`config.mk`:
```
export PLATFORM = ihp-sg13g2
export DESIGN_NAME = keypad_scanner
export DESIGN_NICKNAME = d
export VERILOG_FILES = /design/src/rtl/keypad_scanner.sv
export SDC_FILE = /design/constraint.sdc
export NUM_CORES = 1
export LEC_CHECK = 0
export BUFFER_PORTS_ARGS = -buffer_cell sg13g2_buf_4
export CAP_MARGIN = 20
export CORE_MARGIN = 20
export CORE_UTILIZATION = 61
export DETAILED_ROUTE_END_ITERATION = 6
export PLACE_DENSITY_LB_ADDON = 0.15
export REMOVE_ABC_BUFFERS = 1
export SYNTH_ARGS = -nofsm -noshare
export SYNTH_HDL_FRONTEND = slang
export SYNTH_SLANG_ARGS = --single-unit
```
`constraint.sdc`:
```
create_clock -name i_clk -period 2.4 [get_ports i_clk]
set_input_delay 0.12 -clock i_clk [delete_from_list [all_inputs] [get_ports i_clk]]
set_output_delay 0.12 -clock i_clk [all_outputs]
set_load 0.05 [all_outputs]
```
`src/rtl/keypad_scanner.sv`:
```
// keypad_scanner: row-scanned matrix keypad with frame debounce, multi-key flag,
// overrun detection and a valid/ack key-code event output.
module keypad_scanner #(
    parameter int ROWS = 4,
    parameter int COLS = 4,
    parameter int SCAN_DIV = 16,
    parameter int DEBOUNCE = 3,
    localparam int CODE_W = (ROWS * COLS > 1) ? $clog2(ROWS * COLS) : 1
) (
    input  logic              i_clk,
    input  logic              i_rst_n,
    input  logic [COLS-1:0]   i_cols,
    input  logic              i_key_ack,
    output logic [ROWS-1:0]   o_rows,
    output logic [CODE_W-1:0] o_key_code,
    output logic              o_key_valid,
    output logic              o_key_multi,
    output logic              o_key_pressed,
    output logic              o_overrun
);
    localparam int N  = ROWS * COLS;
    localparam int RW = $clog2(ROWS);
    localparam int DW = $clog2(SCAN_DIV);
    localparam int CW = $clog2(DEBOUNCE + 1);

    typedef enum logic [1:0] {IDLE, DEB, HELD} state_t;

    state_t            state, state_n;
    logic              started;
    logic [DW-1:0]     dwell;
    logic [RW-1:0]     row;
    logic [COLS-1:0]   sync1, sync2;
    logic [N-1:0]      bitmap, prev, frame;
    logic [CW-1:0]     cnt, cnt_n, cnt_inc;
    logic              sample, frame_end, accept, many, drop;
    logic [CODE_W-1:0] low_idx;

    assign sample        = started && dwell == DW'(SCAN_DIV - 1);
    assign frame_end     = sample && row == RW'(ROWS - 1);
    assign o_rows        = started ? ~(ROWS'(1) << row) : '1;
    assign o_key_pressed = state == HELD;
    assign cnt_inc       = cnt + CW'(1);
    assign many          = (frame & (frame - N'(1))) != '0;
    assign drop          = o_key_valid && !i_key_ack;

    // Bitmap as it will look once the row being sampled this cycle is stored
    always_comb begin
        frame = bitmap;
        frame[int'(row) * COLS +: COLS] = ~sync2;
        low_idx = '0;
        for (int i = N - 1; i >= 0; i--)
            if (frame[i]) low_idx = CODE_W'(i);
    end

    always_comb begin
        state_n = state;
        cnt_n   = cnt;
        accept  = 1'b0;
        if (frame_end) begin
            case (state)
                IDLE: if (frame != '0) begin
                    if (DEBOUNCE == 1) begin
                        state_n = HELD;
                        cnt_n   = '0;
                        accept  = 1'b1;
                    end else begin
                        state_n = DEB;
                        cnt_n   = CW'(1);
                    end
                end
                DEB: if (frame == '0) begin
                    state_n = IDLE;
                    cnt_n   = '0;
                end else if (frame != prev) begin
                    cnt_n = CW'(1);
                end else if (cnt_inc == CW'(DEBOUNCE)) begin
                    state_n = HELD;
                    cnt_n   = '0;
                    accept  = 1'b1;
                end else begin
                    cnt_n = cnt_inc;
                end
                HELD: if (frame != '0) begin
                    cnt_n = '0;
                end else if (cnt_inc == CW'(DEBOUNCE)) begin
                    state_n = IDLE;
                    cnt_n   = '0;
                end else begin
                    cnt_n = cnt_inc;
                end
                default: state_n = IDLE;
            endcase
        end
    end

    always_ff @(posedge i_clk or negedge i_rst_n) begin
        if (!i_rst_n) begin
            started     <= 1'b0;
            dwell       <= '0;
            row         <= '0;
            sync1       <= '0;
            sync2       <= '0;
            bitmap      <= '0;
            prev        <= '0;
            state       <= IDLE;
            cnt         <= '0;
            o_key_code  <= '0;
            o_key_valid <= 1'b0;
            o_key_multi <= 1'b0;
            o_overrun   <= 1'b0;
        end else begin
            started   <= 1'b1;
            sync1     <= i_cols;
            sync2     <= sync1;
            state     <= state_n;
            cnt       <= cnt_n;
            o_overrun <= accept && drop;
            if (started) dwell <= sample ? '0 : dwell + DW'(1);
            if (sample) begin
                bitmap <= frame;
                row    <= frame_end ? '0 : row + RW'(1);
            end
            if (frame_end) prev <= frame;
            if (accept && !drop) begin
                o_key_valid <= 1'b1;
                o_key_code  <= low_idx;
                o_key_multi <= many;
            end else if (i_key_ack) begin
                o_key_valid <= 1'b0;
            end
        end
    end
endmodule

```
# Word level (Yosys, flattened, before mapping)
# Cells that the tools add are included.
[word_totals]
ff_bits = 58
in_bits = 7
[classes]
n_addsub = 5
eq_ne = 11
n_shift = 3
muxes = 39
n_bitwise = 3
reduce_logical = 15
[op_table]
columns = ["op", "n"]
rows = [
  ["$mux W4", 18],
  ["$neg A4 Y33", 1],
  ["$shift A4 B33 Y16 const A", 1],
  ["$shiftx A4 B33 Y16", 1],
  ["$reduce_bool A16 Y1", 2],
  ["$mux W2", 11],
  ["$and A16 B16 Y16", 1],
  ["$bwmux W16", 1],
  ["$logic_not A16 Y1", 1],
  ["$ne A16 B16 Y1", 1],
  ["$sub A16 B1 Y16 const B", 1],
  ["$pmux W2 S3", 2],
  ["$not A4 Y4", 2],
  ["$mux W1", 7],
  ["$eq A2 B2 Y1 const B", 3],
  ["$ne A3 B3 Y1 const B", 2],
  ["$reduce_and A6 Y1", 1],
  ["$logic_and A1 B1 Y1", 5],
  ["$add A2 B1 Y2 const B", 2],
  ["$add A4 B1 Y4 const B", 1],
  ["$eq A4 B4 Y1 const B", 1],
  ["$ne A2 B2 Y1 const B", 2],
  ["$shl A1 B2 Y4 const A", 1],
  ["$reduce_and A3 Y1", 1],
  ["6 further kinds", 7],
]

# Logic depth before layout (Yosys ltp)
# Gate-level depths: netlist of run 1.
[depth]
word_depth = 19
mapped_depth = 10

# Worst setup path before layout of run 1
# No wires, ideal clock.
[synth_timing]
path_type = "reg-to-reg"
startpoint = "register row[0]"
endpoint = "register o_key_code[0]"
arrival_time_ns = 1.555
t_required_ns = 2.277
path_slack_ns = 0.722
stages_incl_launch_ff = 10
period_less_slack_ns = 1.678
cell_sequence = "dfrbpq_1 -> buf_16 -> buf_8 -> a21o_1 -> a221oi_1 -> o21ai_1 -> nor4_2 -> nand4_1 -> nor4_2 -> mux2_1"
[synth_via]
elab_chain_cells = 19
[synth_lines]
columns = ["element", "line_no", "source"]
rows = [
  ["start, declared", "31", "logic [RW-1:0] row;"],
  ["start signal, assigned", "121", "row <= frame_end ? '0 : row + RW'(1);"],
  ["$neg A4 Y33", "49", "frame[int'(row) * COLS +: COLS] = ~sync2;"],
  ["$shiftx A4 B33 Y16 or $shift A4 B33 Y16 (tied branches)", "49", ""],
  ["$bwmux W16", "49", ""],
  ["$mux W4 (16 in series)", "52", "if (frame[i]) low_idx = CODE_W'(i);"],
  ["end signal, assigned", "126", "o_key_code <= low_idx;"],
  ["end, declared", "15", "output logic [CODE_W-1:0] o_key_code,"],
]
# Several ways; a longest one is shown, not always the timed one.
# A chain may end at the register's enable or synchronous reset.

# Final worst setup path of run 1
[layout_timing]
startpoint = "register row[1]"
endpoint = "register o_key_code[2]"
# Same word-level chain as after synthesis.

==> results of run 1 <==
==> worst register-to-register path, stage delays in order, from the launching register on <==
cell,delay [ns]
dfrbpq_1,0.21
buf_1,0.17
buf_1,0.14
inv_1,0.08
a221oi_1,0.15
o21ai_1,0.10
nor4_2,0.15
nand4_1,0.35
nor4_2,0.38
mux2_1,0.23
==> cells by family after synthesis <==
family | synth area share (%)
buffers and inverters | 6.126
muxes | 6.268
xor gates and xnor gates | 3.191
other | 0.1140
DFF | 44.62
AOI/OAI and AO/OA | 16.60
and+or+nand+nor | 23.08
==> power breakdown <==
part	internal (mW)	switching (mW)	total, mW
clock	0.509	0.292	0.801
sequential	1.51	0.121	1.63
combinational	0.478	0.637	1.11
==> metrics by stage <==
step	setup WS [ns]	cell area, sq um	hold slack (ns)	cells
final	0.3197	7111	0.1924	465
after detailed placement	0.3549	6588	0.1842	436
after global routing	0.1660	7111	0.1942	465
after global placement	0.4143	6588	0.1840	436
after floorplan	0.2725	6076	0.1522	384
after CTS	0.3426	7111	0.1928	465
==> metal layers <==
metal	wire length [microns]	share of wire (%)	global-route usage [%]	vias to the layer above
Metal1	-	-	-	1572
Metal2	5896	50	22.06	1366
Metal3	5197	44	12.90	121
Metal4	703	5.9	0.2584	4
Metal5	50	0.42	0	-
==> cell usage in the layout, fill, tap and decap left out, drive strengths merged <==
cell type,instances
buf,69
o21ai,59
dfrbpq,58
nand2,54
nor2,25
inv,24
mux2,22
a21oi,20
nand2b,19
a22oi,17
nor2b,15
and2,10
a221oi,9
or2,8
xnor2,8
nor4,7
nor3,6
nand3,6
xor2,6
dlygate4sd3,6
nand4,4
and3,3
and4,2
nand3b,2
a21o,2
or4,2
or3,1
tiehi,1
==> final cells by class <==
class	count	area share [%]
clock buffer	17	5.512
timing repair buffer	58	8.574
clock inverter	6	0.4593
tie	1	0.1021
multi-input combinational	307	44.02
sequential	58	39.96
inverter	18	1.378
==> path summary, 6_finish.rpt <==
path                       cells after the start       endpoint  slack (ns)     start
setup / recovery                               9  o_key_code[2]        0.32    row[1]
hold / removal                                 0       sync2[2]        0.19  sync1[2]
setup reg to reg                               9  o_key_code[2]        0.32    row[1]
hold reg to reg                                0       sync2[2]        0.19  sync1[2]
max in group asynchronous                      5      bitmap[0]        1.29   i_rst_n
min in group asynchronous                      2       prev[10]        0.37   i_rst_n
==> state kept, by name, indices dropped and copies added, names as in the netlist <==
signal       count
bitmap          16
cnt              2
dwell            4
o_key_code       4
o_key_multi      1
o_key_valid      1
o_overrun        1
prev            16
row              2
started          1
state            2
sync1            4
sync2            4
==> summary.md, run 1 <==
| Metric | Value |
|---|---|
| Pre-antenna DRT Iters | 4 |
| Post-synth top flop | dfrbpq_1 |
| Fmax | 480.7 MHz |
| Antenna cells | 0 |
| Multi-input gate area | 0.003130 sq mm |
| Setup TNS | 0 ns |
| Crit path DAT | 2.30 ns |
| Critical path class | reg -> reg |
| Most frequent cell after synthesis | o21ai_1 |
| Die X | 142.2 microns |
| Root buf cell | buf_4 |
| CP max-delay cell | nor4_2 |
| Worst-skew pair later-pin latency | 0.34 ns |
| Largest delay share family, worst path | simple AND/OR/NAND/NOR gates |
| Initial antenna violation count | 0 |
| Crit path capture type | flip-flop |
| Share of the synthesized area in the top cell type | 44.62% |
| Routed length per instance | 25.48 microns |
| VDD IR-drop max | 4.523 mV |
| Top post-synthesis cells by count | 59 x o21ai_1, 58 x dfrbpq_1, 54 x nand2_1, 24 x nor2_1, 22 x mux2_1 |
| I/O pin count | 19 |
| Worst endpoint required time | 2.62 ns |
| Drt initial violations | 277 |
| Tapcells | 0 |
| Num rows | 26 |
| Yosys Warn Count | 1 |
| Vias in the first global route | 2901 |
| H-tree levels | 4 |
| Maxcap violations | 0 |
| Slew Limit Headroom | 86.07% |
| Yosys cell types | 36 |
| Net count, final | 468 |
| Die Area | 0.02021 sq mm |
| Clock slew at reported path FFs | 0.03 ns |
| Max-slew violation count | 0 |
| Detailed Place HPWL | 8.737 mm |
| Worst Skew | 0.01149 ns |
| Failing checks | fanout limit |
| Area delta synth->final | 11.65% |
| Fraction of layout cells with a size suffix above 1 | 9.892% |
| Post-synthesis sequential area ratio | 44.62% |
| Final critical-path required period | 2.080 ns |
| HP Class | reg -> reg |
| First-pass GRT wire length | 18.83 mm |
| Dominant cells by area after synthesis | dfrbpq_1 45%, o21ai_1 8.4%, mux2_1 6.3%, nand2_1 6.2%, a22oi_1 2.9% |
| Hold_buf cts | 6 |
| Hold Vio Cnt, Final | 0 |
| Routed vias/inst | 6.587 |
| Routed vias | 3063 |
| # Post-CTS Setup Buffers | 0 |
| Maximum fanout along the worst path | 8 |
| Routed WL | 11.85 mm |
| # DRC | 0 |
| # clock sinks | 58 |
| Overall power | 3.545 mW |
| GP Congestion | 0.5063 |
| PortBufs | 18 |
| Max clock buf depth | 2 |
| Fill count | 456 |
| Vert. Die Dim | 142.2 microns |
| Initial Util | 63.68% |
| Status | finished with violations |
| CTS tree | built |
| Mean post-synth cell area | 15.69 sq um |
| CP bufs+invs | 3 |
| CP peak stage delay | 0.38 ns |
| Area leader, netlist | dfrbpq_1 |
| Finish-stage setup viols | 0 |
| RSZ-0062 raised after global routing | no |
| Placeable Area | 0.01000 sq mm |
| P per Cell Area | 498.6 mW/mm^2 |
| Worst Tran Pin Value | 0.3494 ns |
| CP Cell Sequence | buf_1 > buf_1 > inv_1 > a221oi_1 > o21ai_1 > nor4_2 > nand4_1 > nor4_2 > mux2_1 |
| Routed Antenna Nets | 0 |
| Leakage | 228.0 nW |
| #FFs+latches synth | 58 |
| Total gr overflow | 0 |
| Finished Core Util | 71.10% |
| Tcrit/Tclk final | 86.68% |
| Max-fanout violation count | 1 |
| Total track usage | 8.512% |
| Register area | 0.002841 sq mm |
| Post-CTS Resized | 0 |
| Cell area after synthesis | 0.006369 sq mm |
| Syn Inst Count | 406 |
| CTS buffer count | 17 |
| Startpoint Class | flip-flop |
| Largest net degree at the start of global routing | 17 |
Power figures use the tool's default switching activity.
==> run 2: changes to the inputs <==
Settings changed: CORE_ASPECT_RATIO set to 1.75, PLACE_DENSITY set to 0.93, PLACE_DENSITY_LB_ADDON 0.15 to unset.
==> run 2 against run 1 <==
The flow still finishes with violations (fanout limit). Hold slack lost 0.17 ns. Flip-flop and latch count is the same. Fmax shrank 0.11%. Global-route usage grew 0.33 points. Sequential share of layout area is essentially flat. Utilization shrank 1.2 points. Sequential power is essentially flat. Clock-buffer cell count is the same. Die area grew 1.6%. Final cell count is the same. First-iteration DRC count grew 23%. Non-clock buffer count is the same. Critical path type unchanged. Largest cell class unchanged.
==> summary.md, run 2 (synthesis results as in run 1) <==
| Metric | Value |
|---|---|
| Drt initial violations | 342 (+23%) |
| Crit path capture type | flip-flop |
| Metal2 wire length | 6.546 mm (+11%) |
| Most common cell on crit path | nor4_2 |
| Largest net degree at the start of global routing | 17 (unchanged) |
| Fill count | 468 (+2.6%) |
| P per Cell Area | 501.9 mW/mm^2 (+0.66%) |
| Final critical-path required period | 2.083 ns (+0.002252 ns) |
| Crit path DAT | 2.29 ns (about the same) |
| Vias in the first global route | 2912 (+0.38%) |
| Largest delay share family, worst path | simple AND/OR/NAND/NOR gates |
| Area delta synth->final | 11.54% |
| Worst-skew pair later-pin latency | 0.33 ns (about the same) |
| Slew Limit Headroom | 86.54% (+0.48 points) |
| Detailed Place HPWL | 9.844 mm (+13%) |
| Routed vias | 3306 (+7.9%) |
| Worst Tran Pin Value | 0.3374 ns (-0.01199 ns) |
| Routed Metal4 length | 1.985 mm (+180%) |
| Overall power | 3.565 mW (+0.56%) |
| Maximum fanout along the worst path | 8 (unchanged) |
| Die X | 117.2 microns (-18%) |
| Routed length per instance | 27.13 microns (+6.5%) |
| Leakage | 237.7 nW (+4.3%) |
| Routed Antenna Nets | 0 (unchanged) |
| Hold worst-path end | o_overrun |
| Routed vias/inst | 7.110 (+7.9%) |
| Num rows | 35 (+35%) |
| # Post-CTS Setup Buffers | 0 (unchanged) |
| Initial antenna violation count | 0 (unchanged) |
| R2R cell count | 8 (-1) |
| Critical path class | reg -> reg |
| Most frequent cells in the layout | 59 x o21ai_1, 58 x dfrbpq_1, 54 x nand2_1 |
| Hold Vio Cnt, Final | 0 (unchanged) |
| CP Depth | 8 (-1) |
| CTS buffer count | 17 (unchanged) |
| Initial Util | 62.68% (-1.0 points) |
| Setup TNS | 0 ns (unchanged) |
| Hold path startpoint | i_key_ack |
| Maxcap violations | 0 (unchanged) |
| Tcrit/Tclk final | 86.77% (+0.094 points) |
| PortBufs | 18 (unchanged) |
| Clock slew at reported path FFs | 0.03 ns (about the same) |
| CP max-delay cell | nor4_2 |
| Max-slew violation count | 0 (unchanged) |
| Total track usage | 8.837% (+0.33 points) |
| Metal3 routed WL | 4.056 mm (-22%) |
| First-pass GRT wire length | 19.68 mm (+4.5%) |
| Max clock buf depth | 2 (unchanged) |
| CP bufs+invs | 1 (-2) |
| Reg2reg start | row[0] |
| Net count, final | 468 (unchanged) |
| CTS tree | built |
| Pre-antenna DRT Iters | 5 (+1) |
| Vert. Die Dim | 175.2 microns (+23%) |
| Hold_buf cts | 5 (-1) |
| Startpoint Class | flip-flop |
| Worst reg2reg endpoint | o_key_code[1] |
| Total gr overflow | 0 (unchanged) |
| # DRC | 0 (unchanged) |
| Die Area | 0.02054 sq mm (+1.6%) |
| # clock sinks | 58 (unchanged) |
| Routed WL | 12.61 mm (+6.5%) |
| Failing checks | fanout limit |
| R2R Setup Slk | 0.32 ns (about the same) |
| Worst endpoint required time | 2.61 ns (about the same) |
| Antenna cells | 0 (unchanged) |
| Largest registers | bitmap: 16 flops, prev: 16 flops |
| Root buf cell | buf_4 |
| CP Cell Sequence | buf_1 > nand2b_2 > nor4_2 > a221oi_1 > a21oi_1 > nand4_1 > nor4_2 > mux2_1 |
| Placeable Area | 0.01016 sq mm (+1.6%) |
| VDD IR-drop max | 6.044 mV (+34%) |
| Most common cell after layout, fill and taps aside | o21ai_1 |
| Hold depth | 3 (+3) |
| HP Class | in -> reg |
| GP Congestion | 0.4977 (-1.7%) |
| Status | finished with violations |
| Fraction of layout cells with a size suffix above 1 | 10.11% (+0.22 points) |
| Worst Skew | 0.005043 ns (-0.006442 ns) |
| CP peak stage delay | 0.37 ns (about the same) |
| I/O pin count | 19 (unchanged) |
| Post-CTS Resized | 0 (unchanged) |
| Fmax | 480.2 MHz (-0.11%) |
| Finish-stage setup viols | 0 (unchanged) |
| RSZ-0062 raised after global routing | no |
| Tapcells | 0 (unchanged) |
| Max-fanout violation count | 1 (unchanged) |
| H-tree levels | 4 (unchanged) |
-- run 2: changes by cell type in the layout (fill, tap and decap cells not counted) --
cell	change
dlygate4sd3_1	-1
buf_2	+1
-- run 2: worst max path at each step --
stage / startpoint / to / slack, ns
floorplan: started / o_key_code[0] / 0.27
global placement: row[0] / o_key_code[0] / 0.44
detailed placement: row[0] / o_key_code[2] / 0.36
CTS: row[0] / o_key_code[1] / 0.34
global route: row[0] / o_key_code[1] / 0.20
finish: row[0] / o_key_code[1] / 0.32
-- run 2: area by class of cell --
cell class	instances	area [sq um]	area share, %
Clock inverter	6	32.66	0.4598
Clock buffer	17	391.9	5.517
Inverter	18	97.98	1.379
Tie cell	1	7.258	0.1022
Sequential cell	58	2841	40.00
Multi-Input combinational cell	307	3130	44.06
Timing Repair Buffer	58	602.4	8.480
-- run 2: per-stage QoR --
stage               hold WS (ns)  area [sq um]  setup WS, ns  util [%]  std cells
floorplan                 0.1522          6076        0.2725         -        384
global placement          0.1843          6597        0.4399     64.93        437
detailed placement        0.1861          6597        0.3593     64.93        437
CTS                     0.007565          7103        0.3439     69.91        465
global route            0.003796          7103        0.2025     69.91        465
finish                   0.01768          7103        0.3175     69.91        465
-- run 2: layer usage --
layer | up-vias | GRT usage [%] | part of all wire [%]
Metal3 | 267 | 9.754 | 32
Metal5 | - | 0 | 0.21
Metal2 | 1451 | 26.29 | 52
Metal4 | 8 | 1.727 | 16
Metal1 | 1580 | - | -
-- run 2: worst reg2reg max path, stage delays in order (launching register included) --
cell,delay (ns)
dfrbpq_1,0.23
buf_1,0.17
nand2b_2,0.22
nor4_2,0.20
a221oi_1,0.12
a21oi_1,0.12
nand4_1,0.30
nor4_2,0.37
mux2_1,0.24
-- run 2: power breakdown --
part	total [mW]	internal (mW)	switching [mW]
clock	0.786	0.509	0.277
sequential	1.64	1.51	0.127
combinational	1.14	0.482	0.662
